File: src/rtl/instr_stream_gen_pkg.sv
// Shared constants for the instruction stream generator: default widths and
// FSM state encodings.
package instr_stream_gen_pkg;

  localparam int DEF_INSTR_W = 32;
  localparam int DEF_DEPTH   = 32;
  localparam int DEF_CNT_W   = 16;

  localparam logic [1:0] ST_IDLE = 2'd0;
  localparam logic [1:0] ST_RUN  = 2'd1;
  localparam logic [1:0] ST_DONE = 2'd2;

endpackage

File: src/rtl/instr_store.sv
// Program store: single write port, registered read port whose output register
// is the instruction word presented to the consumer.
module instr_store
  import instr_stream_gen_pkg::*;
#(
  parameter int INSTR_W = DEF_INSTR_W,
  parameter int DEPTH   = DEF_DEPTH,
  parameter int ADDR_W  = $clog2(DEPTH)
) (
  input  logic               clk,
  input  logic               reset,
  input  logic               i_we,
  input  logic [ADDR_W-1:0]  i_waddr,
  input  logic [INSTR_W-1:0] i_wdata,
  input  logic               i_re,
  input  logic [ADDR_W-1:0]  i_raddr,
  output logic [INSTR_W-1:0] o_rdata
);

  logic [INSTR_W-1:0] r_mem [DEPTH];
  logic [INSTR_W-1:0] r_rdata;

  // NOTE: the array has no reset so it maps onto plain RAM; loaded programs
  // survive a reset.
  always_ff @(posedge clk) begin
    if (i_we) begin
      r_mem[i_waddr] <= i_wdata;
    end
  end

  // The read register holds its value when i_re is low, which keeps instr
  // stable while the consumer stalls.
  always_ff @(posedge clk) begin
    if (!reset) begin
      r_rdata <= '0;
    end else if (i_re) begin
      r_rdata <= r_mem[i_raddr];
    end
  end

  assign o_rdata = r_rdata;

endmodule

File: src/rtl/instr_stream_gen.sv
// Instruction stream generator: issues prog_len stored words over a
// valid/ready port. Define STREAM_LOOP_EN to add the loop_en wrap-around mode.
module instr_stream_gen
  import instr_stream_gen_pkg::*;
#(
  parameter int INSTR_W = DEF_INSTR_W,
  parameter int DEPTH   = DEF_DEPTH,
  parameter int ADDR_W  = $clog2(DEPTH),
  parameter int CNT_W   = DEF_CNT_W
) (
  input  logic               clk,
  input  logic               reset,
  input  logic               ld_we,
  input  logic [ADDR_W-1:0]  ld_addr,
  input  logic [INSTR_W-1:0] ld_data,
  input  logic [ADDR_W:0]    prog_len,
  input  logic               start,
  input  logic               halt,
`ifdef STREAM_LOOP_EN
  input  logic               loop_en,
`endif
  output logic [INSTR_W-1:0] instr,
  output logic               instr_valid,
  input  logic               instr_ready,
  output logic [ADDR_W-1:0]  idx,
  output logic               busy,
  output logic               done,
  output logic [CNT_W-1:0]   issued_cnt
);

  localparam logic [ADDR_W:0] LEN_MAX = (ADDR_W+1)'(DEPTH);

  logic [1:0]         r_state;
  logic [ADDR_W:0]    r_len;
  logic [ADDR_W-1:0]  r_idx;
  logic [CNT_W-1:0]   r_cnt;

  logic               w_start;
  logic               w_xfer;
  logic               w_last;
  logic               w_loop;
  logic               w_we;
  logic               w_rd_en;
  logic [ADDR_W-1:0]  w_rd_addr;
  logic [ADDR_W:0]    w_len;
  logic [INSTR_W-1:0] w_rd_data;

`ifdef STREAM_LOOP_EN
  logic r_loop;

  always_ff @(posedge clk) begin
    if (!reset) begin
      r_loop <= 1'b0;
    end else if (w_start) begin
      r_loop <= loop_en;
    end
  end

  assign w_loop = r_loop;
`else
  assign w_loop = 1'b0;
`endif

  // Halt outranks start in every state; start is only honoured outside RUN.
  assign w_start = start && !halt && (r_state != ST_RUN);
  assign w_xfer  = (r_state == ST_RUN) && instr_ready;
  assign w_last  = ({1'b0, r_idx} == (r_len - (ADDR_W+1)'(1)));
  assign w_len   = (prog_len > LEN_MAX) ? LEN_MAX : prog_len;
  assign w_we    = ld_we && (r_state != ST_RUN);

  // NOTE: every combinational output gets a default first, so no path can
  // leave a value unassigned and infer a latch.
  always_comb begin
    w_rd_en   = 1'b0;
    w_rd_addr = r_idx + ADDR_W'(1);
    if (w_start) begin
      w_rd_en   = 1'b1;
      w_rd_addr = '0;
    end else if (w_xfer && !halt) begin
      if (!w_last) begin
        w_rd_en = 1'b1;
      end else if (w_loop) begin
        w_rd_en   = 1'b1;
        w_rd_addr = '0;
      end
    end
  end

  // NOTE: sequential state uses non-blocking assignments so every register
  // samples the pre-edge values regardless of statement order.
  always_ff @(posedge clk) begin
    if (!reset) begin
      r_state <= ST_IDLE;
      r_len   <= '0;
      r_idx   <= '0;
      r_cnt   <= '0;
    end else if (halt && (r_state != ST_IDLE)) begin
      r_state <= ST_IDLE;
    end else if (w_start) begin
      r_len   <= w_len;
      r_idx   <= '0;
      r_cnt   <= '0;
      r_state <= (w_len == '0) ? ST_DONE : ST_RUN;
    end else if (w_xfer) begin
      if (r_cnt != '1) begin
        r_cnt <= r_cnt + CNT_W'(1);
      end
      if (w_last && !w_loop) begin
        r_state <= ST_DONE;
      end else if (w_last) begin
        r_idx <= '0;
      end else begin
        r_idx <= r_idx + ADDR_W'(1);
      end
    end
  end

  instr_store #(
    .INSTR_W (INSTR_W),
    .DEPTH   (DEPTH),
    .ADDR_W  (ADDR_W)
  ) u_store (
    .clk     (clk),
    .reset   (reset),
    .i_we    (w_we),
    .i_waddr (ld_addr),
    .i_wdata (ld_data),
    .i_re    (w_rd_en),
    .i_raddr (w_rd_addr),
    .o_rdata (w_rd_data)
  );

  assign instr       = w_rd_data;
  assign instr_valid = (r_state == ST_RUN);
  assign idx         = r_idx;
  assign busy        = (r_state == ST_RUN);
  assign done        = (r_state == ST_DONE);
  assign issued_cnt  = r_cnt;

endmodule

File: config.mk
export PLATFORM = asap7
export DESIGN_NAME = instr_stream_gen
export DESIGN_NICKNAME = d
export VERILOG_FILES = /design/src/rtl/instr_stream_gen_pkg.sv /design/src/rtl/instr_store.sv /design/src/rtl/instr_stream_gen.sv
export SDC_FILE = /design/constraint.sdc
export NUM_CORES = 1
export LEC_CHECK = 0
export ABC_AREA = 1
export BUFFER_PORTS_ARGS = -buffer_cell BUFx2_ASAP7_75t_R
export CORE_MARGIN = 1
export CORE_UTILIZATION = 53
export CORNER = BC
export DETAILED_ROUTE_END_ITERATION = 10
export PLACE_DENSITY = 0.68
export SLEW_MARGIN = 20
export SYNTH_ARGS = -nofsm -noshare
export SYNTH_HDL_FRONTEND = slang
export SYNTH_HIERARCHICAL = 1
export SYNTH_MINIMUM_KEEP_SIZE = 0
export SYNTH_SLANG_ARGS = --single-unit
File: constraint.sdc
# times in ps, capacitances in fF
create_clock -name clk -period 520 [get_ports clk]
set_input_delay 104 -clock clk [delete_from_list [all_inputs] [get_ports clk]]
set_output_delay 104 -clock clk [all_outputs]
set_load 0.5 [all_outputs]
==> Yosys cells after proc, flatten, opt, wreduce, memory -nomap -nowiden <==
Memories as Yosys holds them, arrays and structs flattened. A register that Yosys moved wholly into a read port is not among the register bits.
Index checks and enable logic that the tools add are counted.
{ "totals": {"reg_bits": 29, "mem_bits_rw": 1024, "input_bits": 49, "output_inout_bits": 56, "wordCells": 52, "mem_count": 1} }
{ "op_classes": {"addsub": 3, "order_cmp": 1, "eq_ne": 6, "mux": 17, "n_bitwise": 2, "reduce_logical": 18} }
{ "mem_list": {"columns": ["name", "depth", "word_bits", "read_ports", "rd_ports_with_merged_regs", "write_ports", "line_no", "source"], "rows": [
  ["u_store.r_mem", 32, 32, 1, 1, 1, "instr_store.sv:20", "logic [INSTR_W-1:0] r_mem [DEPTH];"]
]} }
{ "op_table": {"columns": ["cell", "n"], "rows": [
  ["two-way mux 16 bit", 3],
  ["two-way mux 5 bit", 4],
  ["adder 16 x 1 -> 16 bit (second input constant)", 1],
  ["inequality test 16 bit (second input constant)", 1],
  ["two-way mux 2 bit", 4],
  ["nonzero test 2 bit", 4],
  ["equality test 5 x 6 -> 1 bit", 1],
  ["greater-than comparator 6 bit (second input constant)", 1],
  ["logical AND 1 bit", 6],
  ["zero test 6 bit", 1],
  ["two-way mux 6 bit", 1],
  ["AND reduction 3 bit", 2],
  ["subtractor 6 x 1 -> 6 bit (second input constant)", 1],
  ["adder 5 x 1 -> 5 bit (second input constant)", 1],
  ["two-way mux 1 bit", 5],
  ["AND reduction 2 bit", 2],
  ["equality test 2 x 1 -> 1 bit (second input constant)", 1],
  ["equality test 2 bit (second input constant)", 1],
  ["zero test 1 bit", 2],
  ["inequality test 2 x 1 -> 1 bit (second input constant)", 1],
  ["inequality test 2 bit (second input constant)", 1],
  ["NOT 1 bit", 2],
  ["OR reduction 2 bit", 1]
]} }

==> Logic depth before layout (Yosys ltp) <==
Gate-level depths: netlist of the first run.
{ "logic_depth": {"word_depth": 5, "mapped_depth": 15, "mapped_depth_nobuf": 12} }

==> By module <==
Netlist of the first run, hierarchy kept.
{ "modules_own_cells": {"columns": ["module", "n_inst", "cells_per_inst", "area_each_um2", "seq_area_each_um2"], "rows": [
  ["instr_store", 1, 5833, 765.640, 307.930],
  ["instr_stream_gen", 1, 234, 27.950, 8.456]
]} }

==> Worst setup path after synthesis of the first run <==
No wires, ideal clock.
{ "synth_timing": {"path_kind": "in2reg", "from": "input port halt", "to": "register u_store.r_rdata[21] (netlist: u_store/o_rdata[21]) (read register of u_store.r_mem)", "setup_ps": 14.7, "arrival_time_ps": 323.7, "t_required_ps": 505.3, "path_slack_ps": 181.6, "path_stages": 14, "path_buffers": 4, "path_cell_list": "INVx1 OA211x2 BUFx3 NOR2x1 OA21x2 BUFx2 BUFx4f BUFx2 OAI21x1 NOR2x1 OAI21x1 AOI21x1 NOR2x1 AOI21x1"} }
{ "synth_via": {"elab_chain_cells": 4, "word_cells_on_any_way": 7, "cone_classes": "mux: 3; reduce/logical: 4"} }
{ "synth_rtl": {"columns": ["item", "line_no", "source"], "rows": [
  ["start, declared", "instr_stream_gen.sv:18", "input logic halt,"],
  ["zero test 1 bit", "instr_stream_gen.sv:65", "assign w_start = start && !halt && (r_state != ST_RUN);"],
  ["logical AND 1 bit (2 in series)", "instr_stream_gen.sv:65", null],
  ["two-way mux 5 bit", "instr_stream_gen.sv:76", "if (w_start) begin"],
  ["net w_rd_addr[2]", "instr_stream_gen.sv:44", "logic [ADDR_W-1:0] w_rd_addr;"],
  ["end, declared", "instr_store.sv:21", "logic [INSTR_W-1:0] r_rdata;"]
]} }
The timed path passes the listed nets, and every way through them passes these cells.
A chain may end at the register's enable or synchronous reset.

==> Worst setup path in the final report of the first run <==
{ "layout_timing": {"from": "register r_state[1]", "to": "register u_store.r_rdata[30] (netlist: u_store/o_rdata[30]) (read register of u_store.r_mem)"} }
{ "layout_via": {"word_cells_on_any_way": 8, "cone_classes": "eq/ne: 2; mux: 3; reduce/logical: 3"} }
{ "layout_rtl": {"columns": ["item", "line_no", "source"], "rows": [
  ["start, declared", "instr_stream_gen.sv:33", "logic [1:0] r_state;"],
  ["start signal, assigned", "instr_stream_gen.sv:103", "r_state <= (w_len == '0) ? ST_DONE : ST_RUN;"],
  ["inequality test 2 x 1 -> 1 bit", "instr_stream_gen.sv:65", null],
  ["logical AND 1 bit", "instr_stream_gen.sv:65", null],
  ["two-way mux 5 bit", "instr_stream_gen.sv:76", null],
  ["net w_rd_addr[0]", "instr_stream_gen.sv:44", null]
]} }
The timed path passes the listed nets, and every way through them passes these cells.

==> out/results.txt, run 1 <==
Hpwl dp = 11.0 mm
CTS tree = done
Yosys cell types = 37
Worst-skew pair later-pin latency = 86 ps
Fin Setup TNS = 0 ps
H-tree Lvls = 2
Setup violators final = 0
Dominant cells by area after synthesis = DFFHQNx1 40%, NOR2x1 12%, OA21x2 10%, OAI21x1 10%, NAND2x1 9.1%
Worst EP arrival = 481 ps
Die H = 40.7 um
Vias after detailed routing = 51200
Synthesized cell area = 794 um^2
Post-DP Area = 786 um^2
Mean Syn Cell Area = 0.131 um^2
Setup bufs post-CTS = 0
Element type at the critical path end = flip-flop
Number of global-route vias before repair = 44800
Worst setup endpoint = u_store/o_rdata[30]
Run status = finished, final reports clean
Via/cell ratio = 8.18
Final count of hold timing violations = 0
M4 routed WL = 1.66 mm
Internal = 6400 uW
Most frequent cells after synthesis = 1085 x DFFHQNx1, 1083 x NOR2x1, 825 x NAND2x1
Post-route minimum period = 416 ps
Primary FF master, synth = DFFHQNx1
RSZ-0062 raised after global routing = false
M3 WL post-DR = 8.76 mm
Finished Cell Area = 812 um^2
PortBufs = 104
Crit. Startpoint = r_state[1]
Final WL = 18.4 mm
Worst setup path class = reg2reg
Leak = 0.496 uW
Async S/R FF share, synth = 0%
Clock transition at path regs = 15 ps
DRC = 0
Peak supply drop = 5.12 mV
CTS sink count = 1085
Drt initial violations = 794
Die area = 1660 um^2
Sequential element share of the synthesized area = 39.9%
Clock Path Buffers = 3
Post-cts sizing count = 0
Flops & latches, synth = 1085
Mapped Cells = 6067
Placer Congestion = 0.561
Crit start category = flip-flop
M2 Routed Length = 7.67 mm
Hold buffer count at CTS = 0
Grt ovf = 0
Fin crit share = 79.9%
Initial cell density of the core = 53.2%
# diodes = 0
Min-Delay Path Class = in2reg
Core Rows = 143
RR Endpoint = u_store/o_rdata[30]
Yosys warning total = 33
Most numerous cell in the Yosys netlist = DFFHQNx1
First-pass GRT wire length = 26.9 mm
Slew HR = 19.7%
Root buf cell = BUFx8
MaxCap Viol Count = 0
Beginning of the worst register-to-register path = r_state[1]
Share of cells above drive strength 1 = 21.3%
Worst reg2reg path depth = 12
ANT nets after route = 0
Clock share of power = 28.2%
Drt wl/cell = 2.93 um
Crit path max fanout = 53
Worst Max-Slew Pin Slew = 257 ps
Die Span X = 40.7 um
Worst EP required = 586 ps
Combinational Power Share = 20.6%
Sequential share of power = 51.3%
Sw Pwr = 2470 uW
Area grow syn2layout = 2.36%
Overall Global Routing Usage = 13.0%
Fin util = 54.4%
Slew Viols, Final = 0
Core area = 1490 um^2
Power Density = 10900 nW/um^2
Pin count of the biggest net entering global routing = 60
Io pins = 105
R2R Setup Slk = 104 ps
Num CTS Buffers = 57
1st-pass router iterations = 4
Clock skew = 11.2 ps
Leading area contributor after synthesis = DFFHQNx1
Synth Net Count = 6116
Switching share of power = 27.8%
Post-synth top area share = 39.9%
Final nets = 5905
Max Fclk = 2410 MHz
layout make-up:
type / count / area (um^2)
repair buffers: 265 / 26.0
well taps: 358 / 10.4
multi-input cells: 4103 / 418
clock inverters: 18 / 2.38
fillers: 7633 / 680
clock buffers: 86 / 23.8
inverters: 344 / 15.5
flip-flops and latches: 1085 / 316
sequential cells by signal, indices dropped and copies added, names as in the netlist:
signal / flops
issued_cnt: 16
u_store/o_rdata: 32
r_state: 2
r_len: 6
idx: 5
u_store/r_mem: 1024
critical path, cell delays in order (launching register included):
cell	delay [ps]
DFFHQNx1	53
INVx2	12
OA211x2	45
NOR2x2	38
INVx11	27
BUFx6f	50
OAI21x1	17
OAI21x1	10
NOR2x1	12
OAI21x1	9
AOI21x1	15
NOR2x1	12
AOI21x1	9
power groups by stage:
stage | combinational, uW | sequential [uW] | clock (uW)
2_1_floorplan | 1700 | 4610 | 0
3_3_place_gp | 1790 | 4650 | 0
3_5_place_dp | 1800 | 4650 | 0
4_1_cts | 1820 | 4550 | 2510
5_1_grt | 1910 | 4570 | 2600
6_report | 1820 | 4540 | 2500
logic make-up (layout without fill, tap and decap cells):
family,after synthesis,after routing,synth area share (%)
AOI/OAI and AO/OA,2103,2103,30.1
xor gates and xnor gates,7,7,0.143
buffers and inverters,879,713,7.52
DFF,1085,1085,39.9
and+or+nand+nor,1993,1993,22.4
cells in the final DEF (no fill, tap or decap), types with 8 or more instances in the layout:
cell type | synthesis | layout
NOR2x1 | 1083 | 1082
BUFx16f | 0 | 52
INVx2 | 12 | 12
INVx1 | 329 | 327
AND2x2 | 8 | 8
AOI211x1 | 224 | 224
BUFx2 | 368 | 108
AO21x1 | 263 | 263
OAI21x1 | 682 | 682
BUFx12 | 0 | 12
NAND3x1 | 8 | 8
INVx3 | 2 | 11
NAND2x2 | 33 | 35
NAND2x1 | 825 | 823
DFFHQNx1 | 1085 | 1085
BUFx4f | 31 | 8
BUFx6f | 20 | 63
AOI21x1 | 116 | 116
AND3x1 | 18 | 17
BUFx3 | 98 | 96
OA21x2 | 811 | 811
worst min-delay path by stage:
stage                           to  slack, ps  cells past startpoint      startpoint
floorplan           issued_cnt[15]         38                      1  issued_cnt[15]
global placement    issued_cnt[11]         40                      1  issued_cnt[11]
detailed placement  issued_cnt[11]         40                      1  issued_cnt[11]
CTS                       r_len[2]         21                      2     prog_len[2]
global route              r_len[1]         25                      2     prog_len[1]
finish                    r_len[1]         33                      2     prog_len[1]
metal layers:
| metal | GRT usage [%] | vias up | part of all wire [%] |
|---|---|---|---|
| M7 | 0 | - | 0 |
| M5 | 1.40 | 0 | 1.4 |
| M3 | 26.3 | 2434 | 48 |
| M2 | 33.1 | 29300 | 42 |
| M4 | 2.44 | 174 | 9.1 |
| M6 | 0 | 0 | 0 |
| M1 | - | 19300 | - |
stage by stage:
step / total power [uW] / instances / hold slack [ps] / setup slack (ps)
floorplan: 6310 / 6067 / 37.8 / 182
global placement: 6440 / 6155 / 40.4 / 90.7
detailed placement: 6450 / 6155 / 40.2 / 86.8
CTS: 8870 / 6259 / 20.8 / 134
global route: 9070 / 6259 / 24.5 / 104
finish: 8860 / 6259 / 33.2 / 104
No activity file was read; power rests on OpenSTA's default activity.
==> run 2: changes to the inputs <==
PLACE_DENSITY = 0.71   (was 0.68)
clock period = 362 ps   (was 520 ps; I/O delays follow)
==> run 2 against run 1 <==
Compared with the run above: maximum frequency grew 24%; setup slack got worse by 78 ps; cell area increased by 1.9%; sequential power up 44%; clock skew decreased by 0.50 ps; via count grew 0.91%; critical path depth is 1 higher; first-iteration DRC count shrank 4.0%; sequential share of layout area fell by 0.72 points; total power rose by 44%; global-route usage is essentially flat; combinational power up 46%; largest power group unchanged.
==> out/results.txt, run 2 (synthesis gave the netlist of run 1 again) <==
CTS tree = done
CTS sink count = 1085 (unchanged)
Final count of hold timing violations = 0 (unchanged)
DRC = 0 (unchanged)
Vias after detailed routing = 51700 (+0.91%)
Crit path max-delay cell type = DFFHQNx1
CP Cell Sequence = INVx2 -> OA211x2 -> NOR2x2 -> INVx11 -> BUFx6f -> BUFx6f -> OAI21x1 -> OAI21x1 -> NOR2x1 -> OAI21x1 -> AOI21x1 -> NOR2x1 -> AOI21x1
Die H = 40.7 um (unchanged)
Min Hold Slack = 15.0 ps (-18.1 ps)
Tot Pwr = 12800 uW (+44%)
Die Span X = 40.7 um (unchanged)
Most frequent cells in the layout = 1085 x DFFHQNx1, 1082 x NOR2x1, 823 x NAND2x1
H-tree Lvls = 2 (unchanged)
Via/cell ratio = 8.11 (-0.92%)
Hold buffer count at CTS = 15 (+15)
Worst reg2reg path depth = 13 (+1)
Leak = 0.519 uW (+4.6%)
Min-Delay Path Class = in2reg
Fin Setup TNS = 0 ps (unchanged)
M2 Routed Length = 7.36 mm (-4.0%)
Switching share of power = 27.7% (-0.097 points)
Pin count of the biggest net entering global routing = 51 (-15%)
Worst EP required = 430 ps (-155 ps)
Worst EP arrival = 404 ps (-77 ps)
Setup bufs post-CTS = 0 (unchanged)
Root buf cell = BUFx8
Placed cell count = 6254 (+1.6%)
# diodes = 0 (unchanged)
Drt initial violations = 762 (-4.0%)
Clock share of power = 28.4% (+0.2 points)
Core Rows = 143 (unchanged)
Power Density = 15500 nW/um^2 (+42%)
Worst Max-Slew Pin Slew = 151 ps (-106 ps)
Post-route minimum period = 336 ps (-79.8 ps)
Sw Pwr = 3550 uW (+44%)
Setup violators final = 0 (unchanged)
Crit path max fanout = 26 (-51%)
Slew Viols, Final = 0 (unchanged)
Crit-path leading delay family = compound AO/OA/AOI/OAI gates
Grt ovf = 0 (unchanged)
1st-pass router iterations = 4 (unchanged)
Clock skew = 10.7 ps (-0.504 ps)
Num CTS Buffers = 57 (unchanged)
Post-cts sizing count = 0 (unchanged)
Fin crit share = 92.8% (+13 points)
Die area = 1660 um^2 (unchanged)
First-pass GRT wire length = 26.9 mm (-0.18%)
Number of global-route vias before repair = 44800 (+0.022%)
Most common cell after layout, fill and taps aside = DFFHQNx1
RSZ-0062 raised after global routing = false
Combinational Power Share = 20.7% (about the same)
Core area = 1490 um^2 (unchanged)
ANT nets after route = 0 (unchanged)
Sequential share of power = 51.0% (-0.3 points)
Crit path buffers/inverters = 4 (+1)
Overall Global Routing Usage = 13.0% (-0.049 points)
Post-Layout Cell Count = 6375 (+1.9%)
M4 routed WL = 1.90 mm (+14%)
Slew HR = 52.9% (+33 points)
Io pins = 105 (unchanged)
Final WL = 18.2 mm (-0.58%)
Max Fclk = 2980 MHz (+24%)
PortBufs = 104 (unchanged)
Crit start category = flip-flop
MaxCap Viol Count = 0 (unchanged)
M3 WL post-DR = 8.73 mm (-0.27%)
Final nets = 6019 (+1.9%)
Element type at the critical path end = flip-flop
WP depth = 13 (+1)
Peak supply drop = 7.05 mV (+38%)
Clock Path Buffers = 3 (unchanged)
Hold depth = 4 (+2)
Worst setup path class = reg2reg
Reg with most FFs = u_store/r_mem
Hpwl dp = 11.5 mm (+4.3%)
Clock transition at path regs = 16 ps (about the same)
Drt wl/cell = 2.86 um (-2.4%)
Run status = finished, final reports clean
Worst-skew pair later-pin latency = 87 ps (+2 ps)
Critical Path Most Common Cell = OAI21x1
Share of cells above drive strength 1 = 22.8% (+1.5 points)
Internal = 9260 uW (+45%)
Crit-path max cell delay = 52 ps (about the same)
Area grow syn2layout = 4.29%
Initial cell density of the core = 53.2% (unchanged)
Fin util = 55.4% (+1.0 points)
Placer Congestion = 0.564 (+0.66%)
Max FFs per register = 1024 (unchanged)
run 2: cell types whose count changed in the layout (fill, tap and decap cells not counted), sizes merged:
cell | previous run | this run
BUF | 351 | 470
INV | 359 | 356
run 2: final cells by class:
cell class | count | area [um^2]
sequential | 1085 | 316
fill | 7401 | 665
multi-input combinational | 4103 | 418
inverter | 344 | 15.5
clock inverter | 15 | 2.27
clock buffer | 91 | 24.3
tap | 358 | 10.4
timing repair buffer | 379 | 40.8
run 2: power groups by stage:
| stage | registers, uW | logic (uW) | clock network [uW] |
|---|---|---|---|
| finish | 6530 | 2650 | 3630 |
| global route | 6570 | 2760 | 3770 |
| CTS | 6540 | 2640 | 3650 |
| detailed placement | 6680 | 2620 | 0 |
| global placement | 6680 | 2600 | 0 |
| floorplan | 6630 | 2440 | 0 |
run 2: path summary, 6_finish.rpt:
kind | slack [ps] | to | from
min | 15 | r_state[1] | instr_ready
max reg2reg | 26 | u_store/o_rdata[6] | r_state[1]
max | 26 | u_store/o_rdata[6] | r_state[1]
min reg2reg | 40 | issued_cnt[11] | issued_cnt[11]
run 2: metrics by stage:
stage | instance area, um^2 | setup slack [ps]
floorplan | 794 | 55.2
global placement | 800 | 20.8
detailed placement | 800 | 20.7
CTS | 828 | 40.9
global route | 828 | 24.1
finish | 828 | 26.1
run 2: worst min-delay path: stages:
cell and delay [ps]:
BUFx2 11, AND3x1 13, AOI21x1 10, AOI21x1 7
run 2: per-layer routing:
layer / GRT usage [%] / vias up
M7: 0 / -
M6: 0 / 0
M5: 1.34 / 2
M4: 2.86 / 180
M3: 26.3 / 2667
M2: 32.6 / 29300
M1: - / 19600
==> run 3: changes to the inputs <==
PLACE_DENSITY = 0.68   (was 0.71)
clock period = 400 ps   (was 362 ps; I/O delays follow)
==> run 3 against run 2 <==
Compared with the run above: clock skew fell by 0.52 ps; core utilization fell by 0.44 points; sequential share of layout area rose by 0.30 points; combinational power fell by 10%; critical path type unchanged.
==> out/results.txt, run 3 (synthesis gave the netlist of run 1 again) <==
Die Span X = 40.7 um (unchanged)
Via/cell ratio = 8.19 (+1.0%)
Run status = finished, final reports clean
Core area = 1490 um^2 (unchanged)
Fill count = 7664 (+3.6%)
Crit-path max cell delay = 52 ps (about the same)
Num CTS Buffers = 57 (unchanged)
Most common cell after layout, fill and taps aside = DFFHQNx1
Final nets = 5961 (-0.96%)
Overall Global Routing Usage = 13.1% (+0.15 points)
Grt ovf = 0 (unchanged)
Die area = 1660 um^2 (unchanged)
M2 Routed Length = 7.57 mm (+2.7%)
Clock skew = 10.2 ps (-0.517 ps)
RSZ-0062 raised after global routing = false
Final WL = 18.4 mm (+0.94%)
1st-pass router iterations = 4 (unchanged)
MaxCap Viol Count = 0 (unchanged)
Max Fclk = 2810 MHz (-5.8%)
Crit path buffers/inverters = 3 (-1)
Storage element area = 316 um^2 (unchanged)
Setup ws final = 43.5 ps (+17.4 ps)
Die H = 40.7 um (unchanged)
CP Cell Sequence = INVx2 -> OA211x2 -> NOR2x2 -> BUFx6f -> BUFx24 -> AOI211x1 -> NOR2x1 -> OAI21x1 -> AOI21x1 -> NOR2x1 -> AOI21x1
CTS tree = done
DRC = 0 (unchanged)
Power Density = 14200 nW/um^2 (-8.1%)
PortBufs = 104 (unchanged)
Clock Path Buffers = 3 (unchanged)
Reg with most FFs = u_store/r_mem
First-pass GRT wire length = 27.1 mm (+0.94%)
M3 WL post-DR = 8.87 mm (+1.5%)
Worst EP arrival = 422 ps (+18 ps)
Vias after detailed routing = 51800 (+0.16%)
Placer Congestion = 0.571 (+1.1%)
Core Rows = 143 (unchanged)
Post-cts sizing count = 0 (unchanged)
Element type at the critical path end = flip-flop
Crit path max-delay cell type = DFFHQNx1
Crit-path leading delay family = compound AO/OA/AOI/OAI gates
ANT nets after route = 0 (unchanged)
Fin crit share = 89.1% (-3.7 points)
Crit path max fanout = 61 (+130%)
Hpwl dp = 11.2 mm (-2.5%)
Share of cells above drive strength 1 = 22.1% (-0.72 points)
M4 routed WL = 1.74 mm (-8.5%)
Fin Setup TNS = 0 ps (unchanged)
Tot Pwr = 11700 uW (-8.8%)
Post-route minimum period = 357 ps (+20.6 ps)
Dpl ws = 42.9 ps (+22.3 ps)
Drt wl/cell = 2.91 um (+1.8%)
Initial cell density of the core = 53.2% (unchanged)
Max FFs per register = 1024 (unchanged)
Setup violators final = 0 (unchanged)
Peak supply drop = 6.84 mV (-2.9%)
Worst Max-Slew Pin Slew = 177 ps (+26.7 ps)
Drt initial violations = 726 (-4.7%)
Io pins = 105 (unchanged)
Top sig layer = M5
Number of global-route vias before repair = 44900 (+0.15%)
Clock transition at path regs = 14 ps (about the same)
Worst EP required = 466 ps (+35 ps)
Min-Delay Path Class = in2reg
Final count of hold timing violations = 0 (unchanged)
Root buf cell = BUFx8
H-tree Lvls = 2 (unchanged)
Multi-input gate area = 418 um^2 (unchanged)
Hold buffer count at CTS = 5 (-10)
Area grow syn2layout = 3.47%
CTS sink count = 1085 (unchanged)
# diodes = 0 (unchanged)
Leak = 0.509 uW (-1.8%)
Worst setup path class = reg2reg
Pin count of the biggest net entering global routing = 65 (+27%)
Most frequent cells in the layout = 1085 x DFFHQNx1, 1082 x NOR2x1, 823 x NAND2x1
Slew Viols, Final = 0 (unchanged)
Crit start category = flip-flop
Setup bufs post-CTS = 0 (unchanged)
Slew HR = 44.5% (-8.4 points)
Worst-skew pair later-pin latency = 85 ps (-2 ps)
run 3: cell types whose count changed in the layout (fill, tap and decap cells not counted), moves of 2 or more:
cell	delta
BUFx16f	+2
BUFx6f	-29
CKINVDCx12	-2
BUFx2	-15
INVx3	+2
BUFx12	-4
BUFx3	-16
INVx5	+5
run 3: through the flow:
stage | hold WS (ps) | instance area (um^2) | util [%] | instances
3_5_place_dp | 40.0 | 793 | 53.1 | 6206
5_1_grt | 13.1 | 821 | 55.0 | 6319
6_report | 21.1 | 821 | 55.0 | 6319
3_3_place_gp | 39.5 | 793 | 53.1 | 6206
2_1_floorplan | 37.8 | 794 | - | 6067
4_1_cts | 7.88 | 821 | 55.0 | 6319
run 3: final timing paths:
check	startpoint	end	slack [ps]	cells past startpoint
max	r_state[1]	u_store/o_rdata[21]	43	11
min reg2reg	issued_cnt[11]	issued_cnt[11]	40	1
min	prog_len[2]	r_len[2]	21	3
max reg2reg	r_state[1]	u_store/o_rdata[21]	43	11
run 3: where the power goes:
group          total [uW]  internal (uW)  switching (uW)
clock network        3400           1840            1550
logic                2380           1270            1110
registers            5900           5330             570
run 3: cell type report:
| cell class | instances | share of cell area, % |
|---|---|---|
| clock inverters | 21 | 0.298 |
| flip-flops and latches | 1085 | 38.5 |
| multi-input cells | 4103 | 50.9 |
| clock buffers | 87 | 3.08 |
| well taps | 358 | 1.27 |
| repair buffers | 321 | 4.04 |
| inverters | 344 | 1.89 |
run 3: layer usage:
layer  up-vias  track usage (%)
M1       19400                -
M2       29500             33.5
M3        2613             26.6
M4         170             2.22
M5           0             1.36
M6           0                0
M7           -                0
run 3: worst reg2reg max path, stage by stage, from the launching register on:
cell	delay, ps
DFFHQNx1	52
INVx2	12
OA211x2	34
NOR2x2	26
BUFx6f	28
BUFx24	35
AOI211x1	88
NOR2x1	15
OAI21x1	10
AOI21x1	12
NOR2x1	14
AOI21x1	10
